### src/rtl/delta_adc_pkg.sv
// Shared definitions for the delta conversion path (tracking ADC and PWM DAC).
// Holds the default data/period width, the default strobe length and the
// period-counter state encoding used by both sides.
package delta_adc_pkg;

  localparam int unsigned DefaultW            = 16;
  localparam int unsigned DefaultStrobeCycles = 16;

  typedef enum logic [0:0] {
    StIdle,
    StRun
  } pwm_state_e;

endpackage

### src/rtl/pwm_period_counter.sv
// Period counter shared by the delta ADC and DAC.
// Owns the IDLE/RUN state, the running count and the latched period.
//   clk_i     : clock, rising edge
//   reset_i   : synchronous active-high reset
//   period_i  : requested period P in cycles, sampled only at start / period end; 0 = stop
//   run_o     : counter is in RUN
//   cnt_o     : position within the current period, 0..P_lat-1
//   start_o   : this cycle leaves IDLE (first cycle with period_i != 0)
//   reload_o  : a new period begins at the next edge (start or non-stopping period end)
module pwm_period_counter
  import delta_adc_pkg::*;
#(
  parameter int unsigned W = DefaultW
) (
  input  logic         clk_i,
  input  logic         reset_i,
  input  logic [W-1:0] period_i,
  output logic         run_o,
  output logic [W-1:0] cnt_o,
  output logic         start_o,
  output logic         reload_o
);

  pwm_state_e   state_q;
  logic [W-1:0] cnt_q;
  logic [W-1:0] p_lat_q;
  logic         boundary;
  logic         period_nz;

  assign period_nz = (period_i != '0);
  // In RUN p_lat_q is never 0, so the subtraction cannot wrap.
  assign boundary  = (state_q == StRun) && (cnt_q == p_lat_q - 1'b1);
  assign start_o   = (state_q == StIdle) && period_nz;
  assign reload_o  = start_o | (boundary & period_nz);
  assign run_o     = (state_q == StRun);
  assign cnt_o     = cnt_q;

  always_ff @(posedge clk_i) begin
    if (reset_i) begin
      state_q <= StIdle;
      cnt_q   <= '0;
      p_lat_q <= '0;
    end else begin
      unique case (state_q)
        StIdle: begin
          cnt_q <= '0;
          if (period_nz) begin
            state_q <= StRun;
            p_lat_q <= period_i;
          end
        end
        StRun: begin
          if (boundary) begin
            // Period programming only takes effect here, never mid-period.
            p_lat_q <= period_i;
            cnt_q   <= '0;
            if (!period_nz) state_q <= StIdle;
          end else begin
            cnt_q <= cnt_q + 1'b1;
          end
        end
        default: begin
          state_q <= StIdle;
          cnt_q   <= '0;
        end
      endcase
    end
  end

endmodule

### src/rtl/delta_pwm_dac.sv
// PWM DAC: output end of the delta conversion path.
// Buffers one duty sample behind a valid/ready handshake, moves it into the
// active duty register at each period start and drives a registered PWM
// waveform plus a period strobe aligned with it.
//   clk                : clock, rising edge
//   reset              : synchronous active-high reset
//   Period_counter_val : PWM period in cycles, latched at period boundaries; 0 = stop
//   Sample_i           : duty value (high cycles per period)
//   Sample_valid_i     : Sample_i valid
//   Sample_ready_o     : holding register empty
//   PWM_O              : registered PWM output
//   Period_strb_o      : high for min(STROBE_CYCLES, P) cycles from period start
//   Underrun_o         : sticky, a period started without a fresh sample
module delta_pwm_dac
  import delta_adc_pkg::*;
#(
  parameter int unsigned W             = DefaultW,
  parameter int unsigned STROBE_CYCLES = DefaultStrobeCycles
) (
  input  logic         clk,
  input  logic         reset,
  input  logic [W-1:0] Period_counter_val,
  input  logic [W-1:0] Sample_i,
  input  logic         Sample_valid_i,
  output logic         Sample_ready_o,
  output logic         PWM_O,
  output logic         Period_strb_o,
  output logic         Underrun_o
);

  localparam logic [W:0] StrobeLim = (W+1)'(STROBE_CYCLES);

  logic         run;
  logic [W-1:0] cnt;
  logic         start;
  logic         reload;

  logic [W-1:0] hold_q, hold_d;
  logic         full_q, full_d;
  logic [W-1:0] duty_q, duty_d;
  logic         pwm_q, pwm_d;
  logic         strb_q, strb_d;
  logic         under_q, under_d;
  logic         accept;

  pwm_period_counter #(
    .W (W)
  ) u_counter (
    .clk_i    (clk),
    .reset_i  (reset),
    .period_i (Period_counter_val),
    .run_o    (run),
    .cnt_o    (cnt),
    .start_o  (start),
    .reload_o (reload)
  );

  assign Sample_ready_o = ~full_q & ~reset;
  assign accept         = Sample_valid_i & Sample_ready_o;

  always_comb begin
    hold_d  = hold_q;
    full_d  = full_q;
    duty_d  = duty_q;
    under_d = under_q;

    if (reload) begin
      if (full_q) begin
        duty_d = hold_q;
        full_d = 1'b0;
      end else if (start) begin
        // Leaving IDLE with nothing buffered starts from a silent output.
        duty_d = '0;
      end
    end

    // Cannot collide with the transfer above: accept needs full_q == 0.
    if (accept) begin
      hold_d = Sample_i;
      full_d = 1'b1;
    end

    // Set takes priority over the clear from a same-cycle accept.
    if (reload && !start && !full_q) begin
      under_d = 1'b1;
    end else if (accept) begin
      under_d = 1'b0;
    end

    pwm_d  = run & (cnt < duty_q);
    strb_d = run & ({1'b0, cnt} < StrobeLim);
  end

  always_ff @(posedge clk) begin
    if (reset) begin
      hold_q  <= '0;
      full_q  <= 1'b0;
      duty_q  <= '0;
      pwm_q   <= 1'b0;
      strb_q  <= 1'b0;
      under_q <= 1'b0;
    end else begin
      hold_q  <= hold_d;
      full_q  <= full_d;
      duty_q  <= duty_d;
      pwm_q   <= pwm_d;
      strb_q  <= strb_d;
      under_q <= under_d;
    end
  end

  assign PWM_O         = pwm_q;
  assign Period_strb_o = strb_q;
  assign Underrun_o    = under_q;

endmodule

### config.mk
export PLATFORM = ihp-sg13g2
export DESIGN_NAME = delta_pwm_dac
export DESIGN_NICKNAME = d
export VERILOG_FILES = /design/src/rtl/delta_adc_pkg.sv /design/src/rtl/pwm_period_counter.sv /design/src/rtl/delta_pwm_dac.sv
export SDC_FILE = /design/constraint.sdc
export NUM_CORES = 1
export LEC_CHECK = 0
export BUFFER_PORTS_ARGS = -buffer_cell sg13g2_buf_4
export CORE_AREA = 20 20 162 165
export DETAILED_ROUTE_END_ITERATION = 8
export DIE_AREA = 0 0 182 185
export SLEW_MARGIN = 5
export SYNTH_ARGS = -nofsm -noshare
export SYNTH_HDL_FRONTEND = slang
export SYNTH_SLANG_ARGS = --single-unit
### constraint.sdc
create_clock -name clk -period 1.85 [get_ports clk]
set_input_delay 0.4625 -clock clk [delete_from_list [all_inputs] [get_ports clk]]
set_output_delay 0.4625 -clock clk [all_outputs]
set_load 0.02 [all_outputs]
; After elaboration in Yosys (flattened, before gate mapping)
; Cells that the tools add are included.
[word_totals]
ff_bits = 69
inputBits = 35
word_cells = 51
[classes]
n_addsub = 2
order_cmp = 2
n_eq_ne = 3
muxes = 14
bitwise = 9
n_reduce_logical = 12
[op_table]
columns = operator, count
row1 = 16-bit two-way mux, 5
row2 = 16-bit one-hot mux with 2 select lines, 2
row3 = "16-bit by 1-bit adder with 16-bit output, second input constant", 1
row4 = 16-bit equality test, 1
row5 = 16-bit < comparator, 1
row6 = "16-bit by 5-bit < comparator with 1-bit output, second input constant", 1
row7 = 16-bit nonzero test, 1
row8 = "16-bit by 1-bit subtractor with 16-bit output, second input constant", 1
row9 = 1-bit two-way mux, 6
row10 = 2-bit nonzero test, 3
row11 = 1-bit bitwise AND, 5
row12 = 1-bit logical AND, 4
row13 = 2-bit AND reduction, 2
row14 = 1-bit inverter, 3
row15 = 1-bit zero test, 2
row16 = "2-bit by 1-bit inequality test with 1-bit output, second input constant", 1
row17 = "2-bit inequality test, second input constant", 1
row18 = 1-bit one-hot mux with 2 select lines, 1
row19 = 1-bit OR, 1

; Longest topological paths before layout
; Gate-level depths: netlist (run 1).
[logic_depth]
depth_word = 8
depth_mapped = 12
mapped_depth_nobuf = 7

; Modules after synthesis
; From an unflattened synthesis (run 1), not the netlist that was laid out.
[unflattened]
hier_cells = 418
hier_area_um2 = 6863.1
[by_module_without_submodules]
columns = module, instances, cells_per_inst, area_per_inst_um2, seq_area_each_um2
row1 = pwm_period_counter, 1, 222, 3630.6, 1616.6
row2 = delta_pwm_dac, 1, 196, 3232.5, 1763.6

; Least setup slack after synthesis (run 1)
; No wires, ideal clock.
[synth_path]
path_type = register to register
startpoint = register u_counter.p_lat_q[7]
endpoint = register u_counter.p_lat_q[10]
setup_time_ns = 0.122
t_arrival_ns = 1.567
required_time_ns = 1.728
slack_ns = 0.161
path_stages_with_launch = 12
path_buffers = 4
period_less_slack_ns = 1.689
path_cell_list = dfrbpq_1 buf_8 or4_1 a221oi_1 and4_1 nand4_1 a221oi_1 buf_2 a21o_1 buf_8 buf_16 mux2_1
[synth_between]
elab_chain_cells = 5
[synth_lines]
columns = item, line_no
row1 = "start, declared", pwm_period_counter.sv:26  ; logic [W-1:0] p_lat_q;
row2 = "start signal, assigned", pwm_period_counter.sv:49  ; p_lat_q <= period_i;
row3 = "start signal, assigned", pwm_period_counter.sv:55  ; p_lat_q <= period_i;
row4 = 16-bit by 1-bit subtractor with 16-bit output, pwm_period_counter.sv:32  ; assign boundary = (state_q == StRun) && (cnt_q == p_lat_q - 1'b1);
row5 = 16-bit equality test, pwm_period_counter.sv:32
row6 = 1-bit logical AND, pwm_period_counter.sv:32
row7 = 2-bit inequality test (no line), n/a
row8 = 2-bit AND reduction (no line), n/a
; No other way between the ends.
; A chain may end at the register's enable or synchronous reset.

; Worst setup path after layout (run 1)
[layout_path]
startpoint = register u_counter.p_lat_q[10]
endpoint = register u_counter.state_q (netlist: u_counter.run_o)
[layout_between]
elab_chain_cells = 5
[layout_lines]
columns = item, line_no
row1 = 16-bit by 1-bit subtractor with 16-bit output, pwm_period_counter.sv:32
row2 = 16-bit equality test, pwm_period_counter.sv:32
row3 = 1-bit logical AND, pwm_period_counter.sv:32
row4 = 1-bit two-way mux, pwm_period_counter.sv:53  ; if (boundary) begin
row5 = 1-bit one-hot mux with 2 select lines, pwm_period_counter.sv:44  ; unique case (state_q)
row6 = "end signal, assigned", pwm_period_counter.sv:40  ; state_q <= StIdle;
row7 = "end signal, assigned", pwm_period_counter.sv:48  ; state_q <= StRun;
row8 = "end signal, assigned", pwm_period_counter.sv:57  ; if (!period_nz) state_q <= StIdle;
row9 = "end, declared", pwm_period_counter.sv:24  ; pwm_state_e state_q;
; No other way between the ends.

==> run summary, run 1 <==
Sequential power share: 0.489. The final reports fail on max-fanout violations. Among all flip-flop cells after synthesis, the most frequent one is dfrbpq_1.

The logs give 0.0337 mm^2 for the total die area and 488 for the synthesized instance count. The most used standard cell by instance count after synthesis is dfrbpq_1. STA puts the critical path data required time at 2.01 ns. The pre-antenna-repair detailed-routing pass consisted of 4 iterations. For the number of top-level pins, the log shows 39. By area the synthesized netlist is led by dfrbpq_1, mux2_1, nor2b_1.

The run gives 0 as the number of diodes. On the final layout, the worst clock skew is 0.00618 ns. The tools report the combinational cell fraction of total power as 0.090. The number of rows created at floorplan is 37.

The via count was 3530. For this run, the top clock speed supported by timing is 0.576 GHz. In the synthesized netlist, the cells that appear most often are dfrbpq_1, nor2b_1, nor2_1.

The run gives 0.489 as the final standard cell utilization of the core. After synthesis, the largest family of logic cells by area is simple AND/OR/NAND/NOR gates. The compound-gate portion of the synthesized area came out at 0.114. In this run, post-CTS hold repair placed 0 buffers. The number of warning messages in the yosys log is 1, and the post-synthesis xor/xnor area fraction is 0.0463. The tools report the synthesized cell area as 0.00785 mm^2. The post-synthesis simple-gate area fraction came out at 0.258.

The tree is rooted in a buf_8. The actual transition at the worst max-transition pin is 0.270 ns. The starting utilization of the core area is 0.396, and the total routing resource utilization after global routing is 0.0583. For this run, the post-layout net count is 660. The worst setup path is launched from a flip-flop. The category of the most critical setup path is reg -> reg. The net switching power figure came out at 747 uW.

The run gives 0 as the number of antenna violations at the first check in global routing. The worst hold slack after final layout was 0.297 ns; the post-route setup TNS was 0 ns. The tools report the CTS buffer count as 17. Power spread over the standard cell area amounts to 449 mW/mm^2. Metal2 is the most crowded layer.

The multiplexer fraction of the synthesized cell area was 0.0740. The post-synthesis sequential area ratio was 0.431; the final clock period utilization by the worst path was 0.938. The register bit total from synthesis was 69; the fraction of power spent switching nets was 0.172. The die is 185 um tall. The tools report the Metal3 track demand over resource as 0.0876. The H-tree was split into 4 levels. Setup repair after global routing could not meet its margin everywhere.

The worst slew margin relative to its limit was 0.892; the detailed-route wire length was 14100 um. The number of I/O port buffers was 38. The cell type contributing the most total cell area after synthesis is dfrbpq_1. For the finished layout, the period the worst path requires is 1.74 ns. The tools report the clock share of power as 0.421. The average instance in the mapped netlist occupies 16.1 um^2. The run finished, with violations left. Top-area cell type share of the netlist area: 0.431. After detailed routing, the number of remaining DRC violations is 0. The logs give 0 for the final hold violation count and 11300 um for the half-perimeter wire length of the detailed placement result.

STA classifies the critical path endpoint as a flip-flop. The later pin in the worst-skew pair is clocked with a latency of 0.29 ns. Entering global routing, the biggest net connects 17 pins. The Metal2 usage in global routing is 0.153, and the number of vias per cell is 5.57.

Data arrival time at the worst-slack endpoint: 1.90 ns. The detailed router finished its first iteration with 171 violations. The analysis attributes to cell leakage a power of 685 nW.

The first global-routing pass estimated 22600 um of wire. After synthesis, the netlist uses 35 different library cells. The floorplan die width is 182 um.

The clock drives 69 sinks. The run gives 0 as the tapcell count. The core footprint came out at 0.0198 mm^2. The number of buffers on the longest clock path was 2.

The tools report the number of max-fanout violations in the final report as 1. Clock-pin slew was measured on the worst setup and hold paths at 0.03 ns. Compared with the post-synthesis result, the final layout area differs by 23.4%.

The share of layout cells above drive strength 1 came out at 0.132. The logs give 3659 for the via count of the first global-routing pass and 0.492 for the final weighted congestion in routability-driven placement. Dividing the detail-routed wire length by the instance count gives 22.2 um. Global-route track usage on Metal4: 0.00163.

In this run the worst path has a maximum fanout of 6. TritonCTS built the clock tree. Internal power comes to 3.60 mW. Setup violations remaining at the end of the flow were counted as 0.

The logs give 0 for the number of maximum-capacitance constraint violations and 0 for the global route total overflow. The tools report the number of nets still failing antenna checks after routing as 0. The number of max-slew violations in the final report is 0, and the peak supply drop is 0.00771 V. Classification of the worst-slack hold path: reg -> reg.
[cells in the final DEF, fill, tap and decap left out, types with 2 or more instances in the layout]
cell type,netlist,final
buf_1,28,39
dfrbpq_1,69,69
a22oi_1,3,3
a21o_1,21,20
mux2_1,32,32
xnor2_1,17,17
nor3_1,10,9
nor3_2,2,3
a21oi_1,15,15
nand3_1,22,22
o21ai_1,31,31
nand4_1,7,7
or4_1,3,3
tiehi,1,69
nand3b_1,3,3
or2_1,3,3
and2_1,7,7
inv_1,19,30
buf_2,4,13
nand2b_1,9,9
and4_1,5,5
buf_4,5,41
buf_8,6,2
or3_1,3,3
a221oi_1,11,11
nor2b_1,60,60
nor4_2,5,5
nor2_1,34,34
buf_16,1,16
nand2_1,32,32
xor2_1,8,8
nor4_1,9,9
[flip-flops by register name, summed over array words and instances, names as in the netlist]
register           count
PWM_O                  1
Period_strb_o          1
Underrun_o             1
duty_q                16
full_q                 1
hold_q                16
u_counter.cnt_o       16
u_counter.p_lat_q     16
u_counter.run_o        1
[final timing paths]
check	from	to	slack, ns	cells past startpoint
setup / recovery	u_counter.p_lat_q[10]	u_counter.run_o	0.11	9
hold / removal	Underrun_o	Underrun_o	0.30	2
setup reg to reg	u_counter.p_lat_q[10]	u_counter.run_o	0.11	9
hold reg to reg	Underrun_o	Underrun_o	0.30	2
[repair_timing]
| item | in CTS | in global routing |
|---|---|---|
| setup buffers | 1 | 9 |
| pin swaps | 1 | 6 |
| setup endpoints to repair | 1 | 47 |
| gates resized for setup | 0 | 13 |
[power by group through the flow]
stage               sequential [mW]  clock, mW  combinational (mW)
floorplan                      2.13          0               0.291
global placement               2.14          0               0.358
detailed placement             2.14          0               0.367
CTS                            2.12       1.87               0.372
global route                   2.13       1.92               0.429
finish                         2.12       1.83               0.392
[critical path, stage by stage (launching register included)]
cell and delay (ns):
dfrbpq_1 0.19, or4_1 0.24, a221oi_1 0.15, and4_1 0.19
nand4_1 0.13, a221oi_1 0.23, buf_2 0.14, a21o_1 0.15
buf_4 0.14, o21ai_1 0.05
[routing by layer]
layer   part of all wire  up-vias  wire, um
Metal4             0.026        2       361
Metal5           0.00028        -         4
Metal1                 -     1934         -
Metal3              0.43       58      5980
Metal2              0.55     1536      7710
[area by class of cell]
cell class / instances / area [um^2]
Fill cell: 1174 / 10100
Multi-Input combinational cell: 355 / 3860
Sequential cell: 69 / 3380
Timing Repair Buffer: 94 / 1020
Clock buffer: 17 / 749
Tie cell: 69 / 501
Inverter: 19 / 103
Clock inverter: 11 / 59.9
[cells by family (layout without fill, tap and decap cells)]
family / after synthesis / in the layout
AND/OR/NAND/NOR: 216 / 216
flip-flops: 69 / 69
multiplexers: 32 / 32
XOR/XNOR: 25 / 25
buffers and inverters: 63 / 141
AO/OA/AOI/OAI: 82 / 82
other: 1 / 69
[metrics by stage]
stage / total power, mW / cells / setup slack [ns] / instance area (um^2)
after floorplan: 2.42 / 556 / 0.161 / 8340
after global routing: 4.48 / 634 / -0.00674 / 9680
after global placement: 2.50 / 596 / 0.0535 / 8750
after detailed placement: 2.51 / 596 / 0.00939 / 8750
after CTS: 4.36 / 625 / 0.0202 / 9570
final: 4.35 / 634 / 0.115 / 9680
Note: power is estimated with default switching activity, not from simulation.
==> run 2, diff against run 1 <==
Settings changed: CORE_AREA 20 20 162 165 to 20 20 136 139, DIE_AREA 0 0 182 185 to 0 0 156 159, PLACE_DENSITY set to 0.8.
==> run summary, run 2 (same netlist as run 1, synthesis figures left out) <==
The final critical-path setup slack is 0.0590 ns (was 0.115 ns). The number of nets in the layout came out at 659 (was 660). The number of antenna violations at the first check in global routing came out at 0 (unchanged). The startpoint type of the worst setup path was a flip-flop (unchanged).

Tapcell count: 0 (unchanged). Total die area: 0.0248 mm^2 (was 0.0337 mm^2). For the deepest level of the CTS H-tree, the log shows 4 (unchanged).

The number of I/O port buffers is 38 (unchanged). The tools report the number of top-level pins as 39 (unchanged). The end of the worst hold path was Underrun_o (unchanged). The number of buffers on the longest clock path is 2 (unchanged). The floorplan die width is 156 um (was 182 um), and the global route total overflow is 0 (unchanged). Number of vias per cell: 5.72 (was 5.57).

The floorplan die height is 159 um (was 185 um), and the clock insertion delay at the later pin of the skew report is 0.34 ns (was 0.29 ns). For the detailed-router iteration count before antenna repair, the log shows 4 (unchanged). For the half-perimeter wire length of the detailed placement result, the log shows 11600 um (was 11300 um).

The run gives 0.713 (was 0.489) as the final standard cell utilization of the core. Leaving out fill and tap cells, the most frequent cell in the layout is tiehi. The run gives 245 (was 171) as the initial detailed-routing violation count. The wire length per cell after detailed routing was 22.7 um (was 22.2 um). The worst-path maximum fanout is 7 (was 6), and the worst slew margin relative to its limit is 0.890 (was 0.892). Setup repair after global routing could not meet its margin everywhere.

Violations in the final reports: max-fanout violations (unchanged). For the wire length of the first global-routing pass, the log shows 22700 um (was 22600 um). The category of the most critical setup path is reg -> reg (unchanged). The run gives 2.00 ns (was 1.90 ns) as the data arrival time at the worst-slack endpoint. The power density of the placed cells works out to 388 mW/mm^2 (was 449 mW/mm^2). The run gives 0 (unchanged) as the post-detailed-route DRC marker count. Cell-by-cell trace of the critical path: or4_1, a221oi_1, and4_1, nand4_1, buf_1, a221oi_1, buf_2, buf_8, a21o_1, o21ai_1 (was or4_1, a221oi_1, and4_1, nand4_1, a221oi_1, buf_2, a21o_1, buf_4, o21ai_1). Worst path buffer plus inverter count: 3 (was 2). The number of rows created at floorplan was 30 (was 37); the maximum number of pins on one net before global-route repair was 17 (unchanged). The total setup violations reported at the end of the flow is 0 (unchanged), and the total routing resource utilization after global routing is 0.0793 (was 0.0583).

The number of diodes is 0 (unchanged). The run gives 0 (unchanged) as the number of maximum-capacitance constraint violations. The run gives 0.00649 V (was 0.00771 V) as the peak supply drop. The CTS buffer count was 17 (unchanged); the area growth from synthesis to final layout was 19.3% (was 23.4%). The run gives 633 (was 634) as the non-filler instance count after layout.

The tools report the critical register-to-register path endpoint as duty_q[13] (was u_counter.run_o). The via count was 3621 (was 3530). The actual transition at the worst max-transition pin is 0.275 ns (was 0.270 ns). The number of max-fanout violations in the final report came out at 1 (unchanged). The flow ran to the end, but the final reports show violations. For the placed cell area, the log shows 0.00880 mm^2 (was 0.00875 mm^2). The final clock period utilization by the worst path works out to 0.968 (was 0.938). The setup slack of the most critical reg-to-reg path was 0.06 ns (was 0.11 ns). The beginning of the worst register-to-register path is u_counter.p_lat_q[10] (unchanged). The final hold violation count was 0 (unchanged); the timing-limited maximum frequency was 0.558 GHz (was 0.576 GHz). Delay of the slowest cell on the worst path: 0.25 ns (was 0.24 ns).

The placement-stage worst setup slack is -0.00407 ns (was 0.00939 ns). The classification of the worst-slack hold path was reg -> reg (unchanged). For the detailed-route wire length, the log shows 14400 um (was 14100 um). The tools report the master cell of the clock root buffer as buf_4 (was buf_8). Top library cells by usage in the layout, fill and taps aside: tiehi, dfrbpq_1, nor2b_1, buf_4, buf_1 (was dfrbpq_1, tiehi, nor2b_1, buf_4, buf_1). For the final weighted congestion in routability-driven placement, the log shows 0.492 (unchanged).

Finished layout cell area: 0.00936 mm^2 (was 0.00968 mm^2). Leakage power: 288 nW (was 685 nW). Beginning of the worst hold path: Underrun_o (unchanged). The final total power is 3.63 mW (was 4.35 mW), and the clock period minus worst slack is 1.79 ns (was 1.74 ns). The starting utilization of the core area is 0.598 (was 0.396). For the TritonCTS sink count, the log shows 69 (unchanged). The share of layout cells above drive strength 1 was 0.131 (was 0.132). The tools report the via count of the first global-routing pass as 3624 (was 3659).

For the required time of the worst setup path, the log shows 2.06 ns (was 2.01 ns). The kind of cell adding the most delay to the critical path was simple AND/OR/NAND/NOR gates (was compound AO/OA/AOI/OAI gates). The tools report the capturing element type of the critical path as a flip-flop (unchanged). The number of max-slew violations in the final report was 0 (unchanged).

The cell repeated most along the worst path was a221oi_1 (unchanged). TritonCTS built the clock tree. The depth of the most critical reg-to-reg path is 10 (was 9).

The cell count of the worst hold path was 2 (unchanged). The core footprint is 0.0131 mm^2 (was 0.0198 mm^2). The slowest cell on the critical path was or4_1 (unchanged). The number of instances in the placed design was 597 (was 596); the post-CTS clock slew at the launch and capture registers of the worst setup and hold paths was 0.03 ns (about the same). The worst clock skew on the final layout is 0.00478 ns (was 0.00618 ns), and the number of nets still failing antenna checks after routing is 0 (unchanged).
## run 2: worst max path at each step
stage,to,slack [ns],start,depth (start not counted)
2_1_floorplan,u_counter.p_lat_q[10],0.16,u_counter.p_lat_q[7],11
3_3_place_gp,duty_q[15],0.07,u_counter.p_lat_q[8],10
3_5_place_dp,duty_q[7],-0.004,u_counter.p_lat_q[7],10
4_1_cts,duty_q[13],0.02,u_counter.p_lat_q[7],10
5_1_grt,duty_q[7],-0.04,u_counter.p_lat_q[10],9
6_report,duty_q[13],0.06,u_counter.p_lat_q[10],10
## run 2: report_power, final
group	total [mW]	switching (mW)	internal, mW
Sequential	2.12	0.0274	2.09
Combinational	0.417	0.204	0.213
Clock	1.10	0.426	0.669
## run 2: final cells by class
class	count	area [um^2]
multi-input combinational	355	3860
fill	624	3760
sequential	69	3380
timing repair buffer	93	1060
tie	69	501
clock buffer	17	392
inverter	19	103
clock inverter	11	59.9
## run 2: what timing repair did
item	4_1_cts	5_1_grt
endpoints found under the setup margin	3	40
gates cloned	0	0
resized for setup	0	9
setup buffers	1	9
hold buffers	0	0
pin swaps	1	6
## run 2: worst min-delay path, delay by kind of cell (launching register included)
family	cells	cell delay (ns)
AO/OA/AOI/OAI	1	0.05
flip-flops	1	0.18
AND/OR/NAND/NOR	1	0.04
## run 2: stage by stage
step / setup TNS, ns / hold WS, ns
final: 0 / 0.300
after CTS: 0 / 0.302
after detailed placement: -0.00407 / 0.294
after global routing: -0.0661 / 0.282
after global placement: 0 / 0.289
after floorplan: 0 / 0.305
## run 2: routing by layer
metal | wire [um] | track usage | vias up
Metal4 | 531 | 0.00199 | 0
Metal3 | 5770 | 0.121 | 104
Metal5 | 0 | 0 | -
Metal2 | 8070 | 0.202 | 1586
Metal1 | - | - | 1931
==> run 3, diff against run 2 <==
Settings changed: ABC_AREA set to 1, CORE_AREA 20 20 136 139 to 20 20 131 134, DIE_AREA 0 0 156 159 to 0 0 151 154, PLACE_DENSITY 0.8 to 0.81.
==> run summary, run 3 <==
The cell type contributing the most total cell area after synthesis is dfrbpq_1 (unchanged). Total setup violations reported at the end of the flow: 47 (was 0). The worst clock skew on the final layout came out at 0.00749 ns (was 0.00478 ns).

The logs give 0 (unchanged) for the number of max-slew violations in the final report and 1 (unchanged) for the number of warning messages in the yosys log. The number of rows created at floorplan was 29 (was 30). Depth of the most critical reg-to-reg path: 18 (was 10). The tools report the critical register-to-register path endpoint as u_counter.p_lat_q[5] (was duty_q[13]).

Master cell of the clock root buffer: buf_4 (unchanged). Category of the most critical setup path: reg -> reg (unchanged). The number of unique standard cell types used by synthesis came out at 26 (was 35).

The number of nets in the layout came out at 735 (was 659). Number of filler cells placed in the layout: 508 (was 624). The final clock period utilization by the worst path was 1.11 (was 0.968). Clock insertion delay at the later pin of the skew report: 0.33 ns (was 0.34 ns).

Classification of the worst-slack hold path: in -> reg (was reg -> reg). The run gives 3.61 mW (was 3.63 mW) as the final total power. Main area contributors after synthesis: dfrbpq_1, nand2_1, nor2_1 (was dfrbpq_1, mux2_1, nor2b_1). Final critical-path setup slack: -0.206 ns (was 0.0590 ns). The tools report the total routing resource utilization after global routing as 0.0805 (was 0.0793). The largest family of logic cells by synthesized area is simple AND/OR/NAND/NOR gates (unchanged). Top library cells by usage in the layout, fill and taps aside: nand2_1, inv_1, tiehi, dfrbpq_1 (was tiehi, dfrbpq_1, nor2b_1, buf_4, buf_1). The run gives 699 um (was 531 um) as the Metal4 wire length.

The placed cell area came out at 0.00840 mm^2 (was 0.00880 mm^2). The timing-limited maximum frequency is 0.486 GHz (was 0.558 GHz), and the top-area cell type share of the netlist area is 0.471 (was 0.431). The floorplan die width is 151 um (was 156 um). The synthesized instance count is 534 (was 488). The number of max-fanout violations in the final report is 1 (unchanged).

The number of buffers on the longest clock path was 2 (unchanged). The startpoint type of the worst setup path was a flip-flop (unchanged). The run gives 17 (unchanged) as the maximum number of pins on one net before global-route repair. The number of I/O port buffers came out at 38 (unchanged).

The run gives 0.285 ns (was 0.300 ns) as the worst hold slack after final layout. The number of top-level pins came out at 39 (unchanged). The post-detailed-route DRC marker count is 0 (unchanged). For the data arrival time at the worst-slack endpoint, the log shows 2.26 ns (was 2.00 ns). Delay of the slowest cell on the worst path: 0.19 ns (was 0.25 ns).

The via count of the first global-routing pass is 3611 (was 3624). The multiplexer fraction of the synthesized cell area is 0 (was 0.0740). The final weighted congestion in routability-driven placement was 0.502 (was 0.492). The number of vias per cell was 5.38 (was 5.72); the leakage power was 234 nW (was 288 nW). Global route total overflow: 0 (unchanged). The floorplan die height is 154 um (was 159 um).

Power density of the placed cells: 382 mW/mm^2 (was 388 mW/mm^2). Slowest cell on the critical path: dfrbpq_2 (was or4_1). Total die area: 0.0233 mm^2 (was 0.0248 mm^2).

The tools report the number of antenna violations at the first check in global routing as 0 (unchanged). The number of maximum-capacitance constraint violations was 0 (unchanged); the starting utilization of the core area was 0.594 (was 0.598). The placement-stage worst setup slack is -0.121 ns (was -0.00407 ns), and the number of nets still failing antenna checks after routing is 0 (unchanged). The cell repeated most along the worst path is nand3_1 (was a221oi_1).

Share of layout cells above drive strength 1: 0.210 (was 0.131). The tools report the capturing element type of the critical path as a flip-flop (unchanged). The run gives 0.471 (was 0.431) as the post-synthesis sequential area ratio. The run gives 0.919 (was 0.890) as the worst slew margin relative to its limit. The worst-path maximum fanout is 7 (unchanged), and the TritonCTS sink count is 69 (unchanged). Number of instances in the placed design: 666 (was 597). The detailed-route wire length was 13600 um (was 14400 um). The post-synthesis xor/xnor area fraction is 0.0283 (was 0.0463). The core footprint is 0.0121 mm^2 (was 0.0131 mm^2), and the setup slack of the most critical reg-to-reg path is -0.21 ns (was 0.06 ns). The non-filler instance count after layout was 709 (was 633); the post-CTS clock slew at the launch and capture registers of the worst setup and hold paths was 0.03 ns (about the same). The half-perimeter wire length of the detailed placement result came out at 10100 um (was 11600 um). The routed length on Metal3 is 5230 um (was 5770 um). The logs give 0 (unchanged) for the total of hold buffers inserted after clock tree synthesis and 0 (unchanged) for the number of diodes. Most used standard cell by instance count after synthesis: nand2_1 (was dfrbpq_1). The run gives 0.00943 mm^2 (was 0.00936 mm^2) as the finished layout cell area. The tools report the end point of the critical path as u_counter.p_lat_q[5] (was duty_q[13]). The actual transition at the worst max-transition pin is 0.204 ns (was 0.275 ns). The wire length of the first global-routing pass was 21600 um (was 22700 um).

The wire length per cell after detailed routing is 19.2 um (was 22.7 um), and the CTS buffer count is 17 (unchanged). Commonest cells in the synthesized netlist: nand2_1, dfrbpq_1, inv_1 (was dfrbpq_1, nor2b_1, nor2_1). The flip-flop cell with the highest count after synthesis was dfrbpq_1 (unchanged). Clock period minus worst slack: 2.06 ns (was 1.79 ns). TritonCTS built the clock tree. The flow ran to the end, but the final reports show violations.

The kind of cell adding the most delay to the critical path was simple AND/OR/NAND/NOR gates (unchanged). The compound-gate portion of the synthesized area was 0.0704 (was 0.114). The tools report the beginning of the worst register-to-register path as u_counter.p_lat_q[1] (was u_counter.p_lat_q[10]).

Setup repair after global routing could not meet its margin everywhere. The tools report the timing startpoint of the critical path as u_counter.p_lat_q[1] (was u_counter.p_lat_q[10]). The worst path buffer plus inverter count was 3 (unchanged).

Violations in the final reports: max-fanout violations, negative setup slack (was max-fanout violations). The peak supply drop was 0.00842 V (was 0.00649 V). The cell count along the critical path came out at 18 (was 10). The initial detailed-routing violation count is 261 (was 245), and the final hold violation count is 0 (unchanged).

The register bit total from synthesis was 69 (unchanged); the average instance area after synthesis was 13.5 um^2 (was 16.1 um^2). The synthesized cell area is 0.00718 mm^2 (was 0.00785 mm^2), and the via count is 3817 (was 3621). The post-synthesis simple-gate area fraction works out to 0.342 (was 0.258). Cell-by-cell trace of the critical path: nor2_2, nand3_1, nor3_2, nand3_1, buf_4, nor2_2, nand3_1, nand2_1, nand3_1, nand2_1, nand3_1, nor2b_2, nand4_1, buf_4, buf_8, nand3_1, nand2_1, nor2_1 (was or4_1, a221oi_1, and4_1, nand4_1, buf_1, a221oi_1, buf_2, buf_8, a21o_1, o21ai_1).

The area growth from synthesis to final layout is 31.2% (was 19.3%), and the deepest level of the CTS H-tree is 4 (unchanged). The tapcell count was 0 (unchanged); the Metal2 layer wirelength in the final routing was 7710 um (was 8070 um). The most frequent standard cell in the layout excluding fill and tap cells is nand2_1 (was tiehi). The logs give 4 (unchanged) for the detailed-router iteration count before antenna repair and 2.06 ns (about the same) for the required time of the worst setup path.
==> run 3: cell count changes after synthesis, moves of 8 or more <==
cell and change:
nor2b_1 -54, a21o_1 -21, nor2_1 +27, nand2_1 +111
mux2_1 -32, inv_1 +47, a221oi_1 -11, xor2_1 -8
nand4_1 +17, o21ai_1 -8
==> run 3: through the flow <==
stage          TNS [ns]   util
6_report          -5.11  0.779
3_5_place_dp      -2.52  0.694
3_3_place_gp     -0.124  0.694
4_1_cts           -3.20  0.761
5_1_grt          -13.58  0.779
2_1_floorplan         0      -
==> run 3: timing repair <==
| action | 4_1_cts | 5_1_grt |
|---|---|---|
| setup endpoints to repair | 48 | 51 |
| pin swaps | 12 | 11 |
| setup buffers | 13 | 4 |
| gates resized for setup | 62 | 32 |
==> run 3: where the power goes <==
group          switching [mW]  internal, mW
Combinational           0.208         0.167
Clock                   0.436         0.668
Sequential             0.0270          2.10
==> run 3: worst min path at each step <==
stage,end,slack (ns),cells past startpoint,startpoint
after floorplan,u_counter.cnt_o[0],0.27,1,u_counter.cnt_o[0]
after global placement,hold_q[12],0.29,2,hold_q[12]
after detailed placement,hold_q[12],0.29,2,hold_q[12]
after CTS,hold_q[5],0.27,3,Sample_i[5]
after global routing,u_counter.p_lat_q[7],0.26,3,Period_counter_val[7]
final,u_counter.p_lat_q[7],0.29,3,Period_counter_val[7]
==> run 3: worst reg2reg max path: stages (launching register included) <==
cell      delay (ns)
dfrbpq_2        0.19
nor2_2          0.07
nand3_1         0.13
nor3_2          0.12
nand3_1         0.12
buf_4           0.12
nor2_2          0.06
nand3_1         0.12
nand2_1         0.08
nand3_1         0.07
nand2_1         0.05
nand3_1         0.09
nor2b_2         0.07
nand4_1         0.18
buf_4           0.16
buf_8           0.09
nand3_1         0.05
nand2_1         0.10
nor2_1          0.07
==> run 3: layer usage <==
layer,vias up,part of all wire,track usage
Metal1,2033,-,-
Metal2,1652,0.57,0.217
Metal3,132,0.38,0.115
Metal4,0,0.051,0
Metal5,-,0,0
==> run 3: final cells by class <==
class	instances	area (um^2)	area share
multi-input cells	368	3430	0.364
flip-flops and latches	69	3390	0.359
repair buffers	109	1300	0.138
tie cells	69	501	0.0531
clock buffers	17	392	0.0416
inverters	66	359	0.0381
clock inverters	11	59.9	0.00635
==> run 3: logic make-up after synthesis <==
family	count (synthesis)
xor+xnor	14
other cells	1
simple gates	300
buf+inv	96
compound gates	54
flops	69
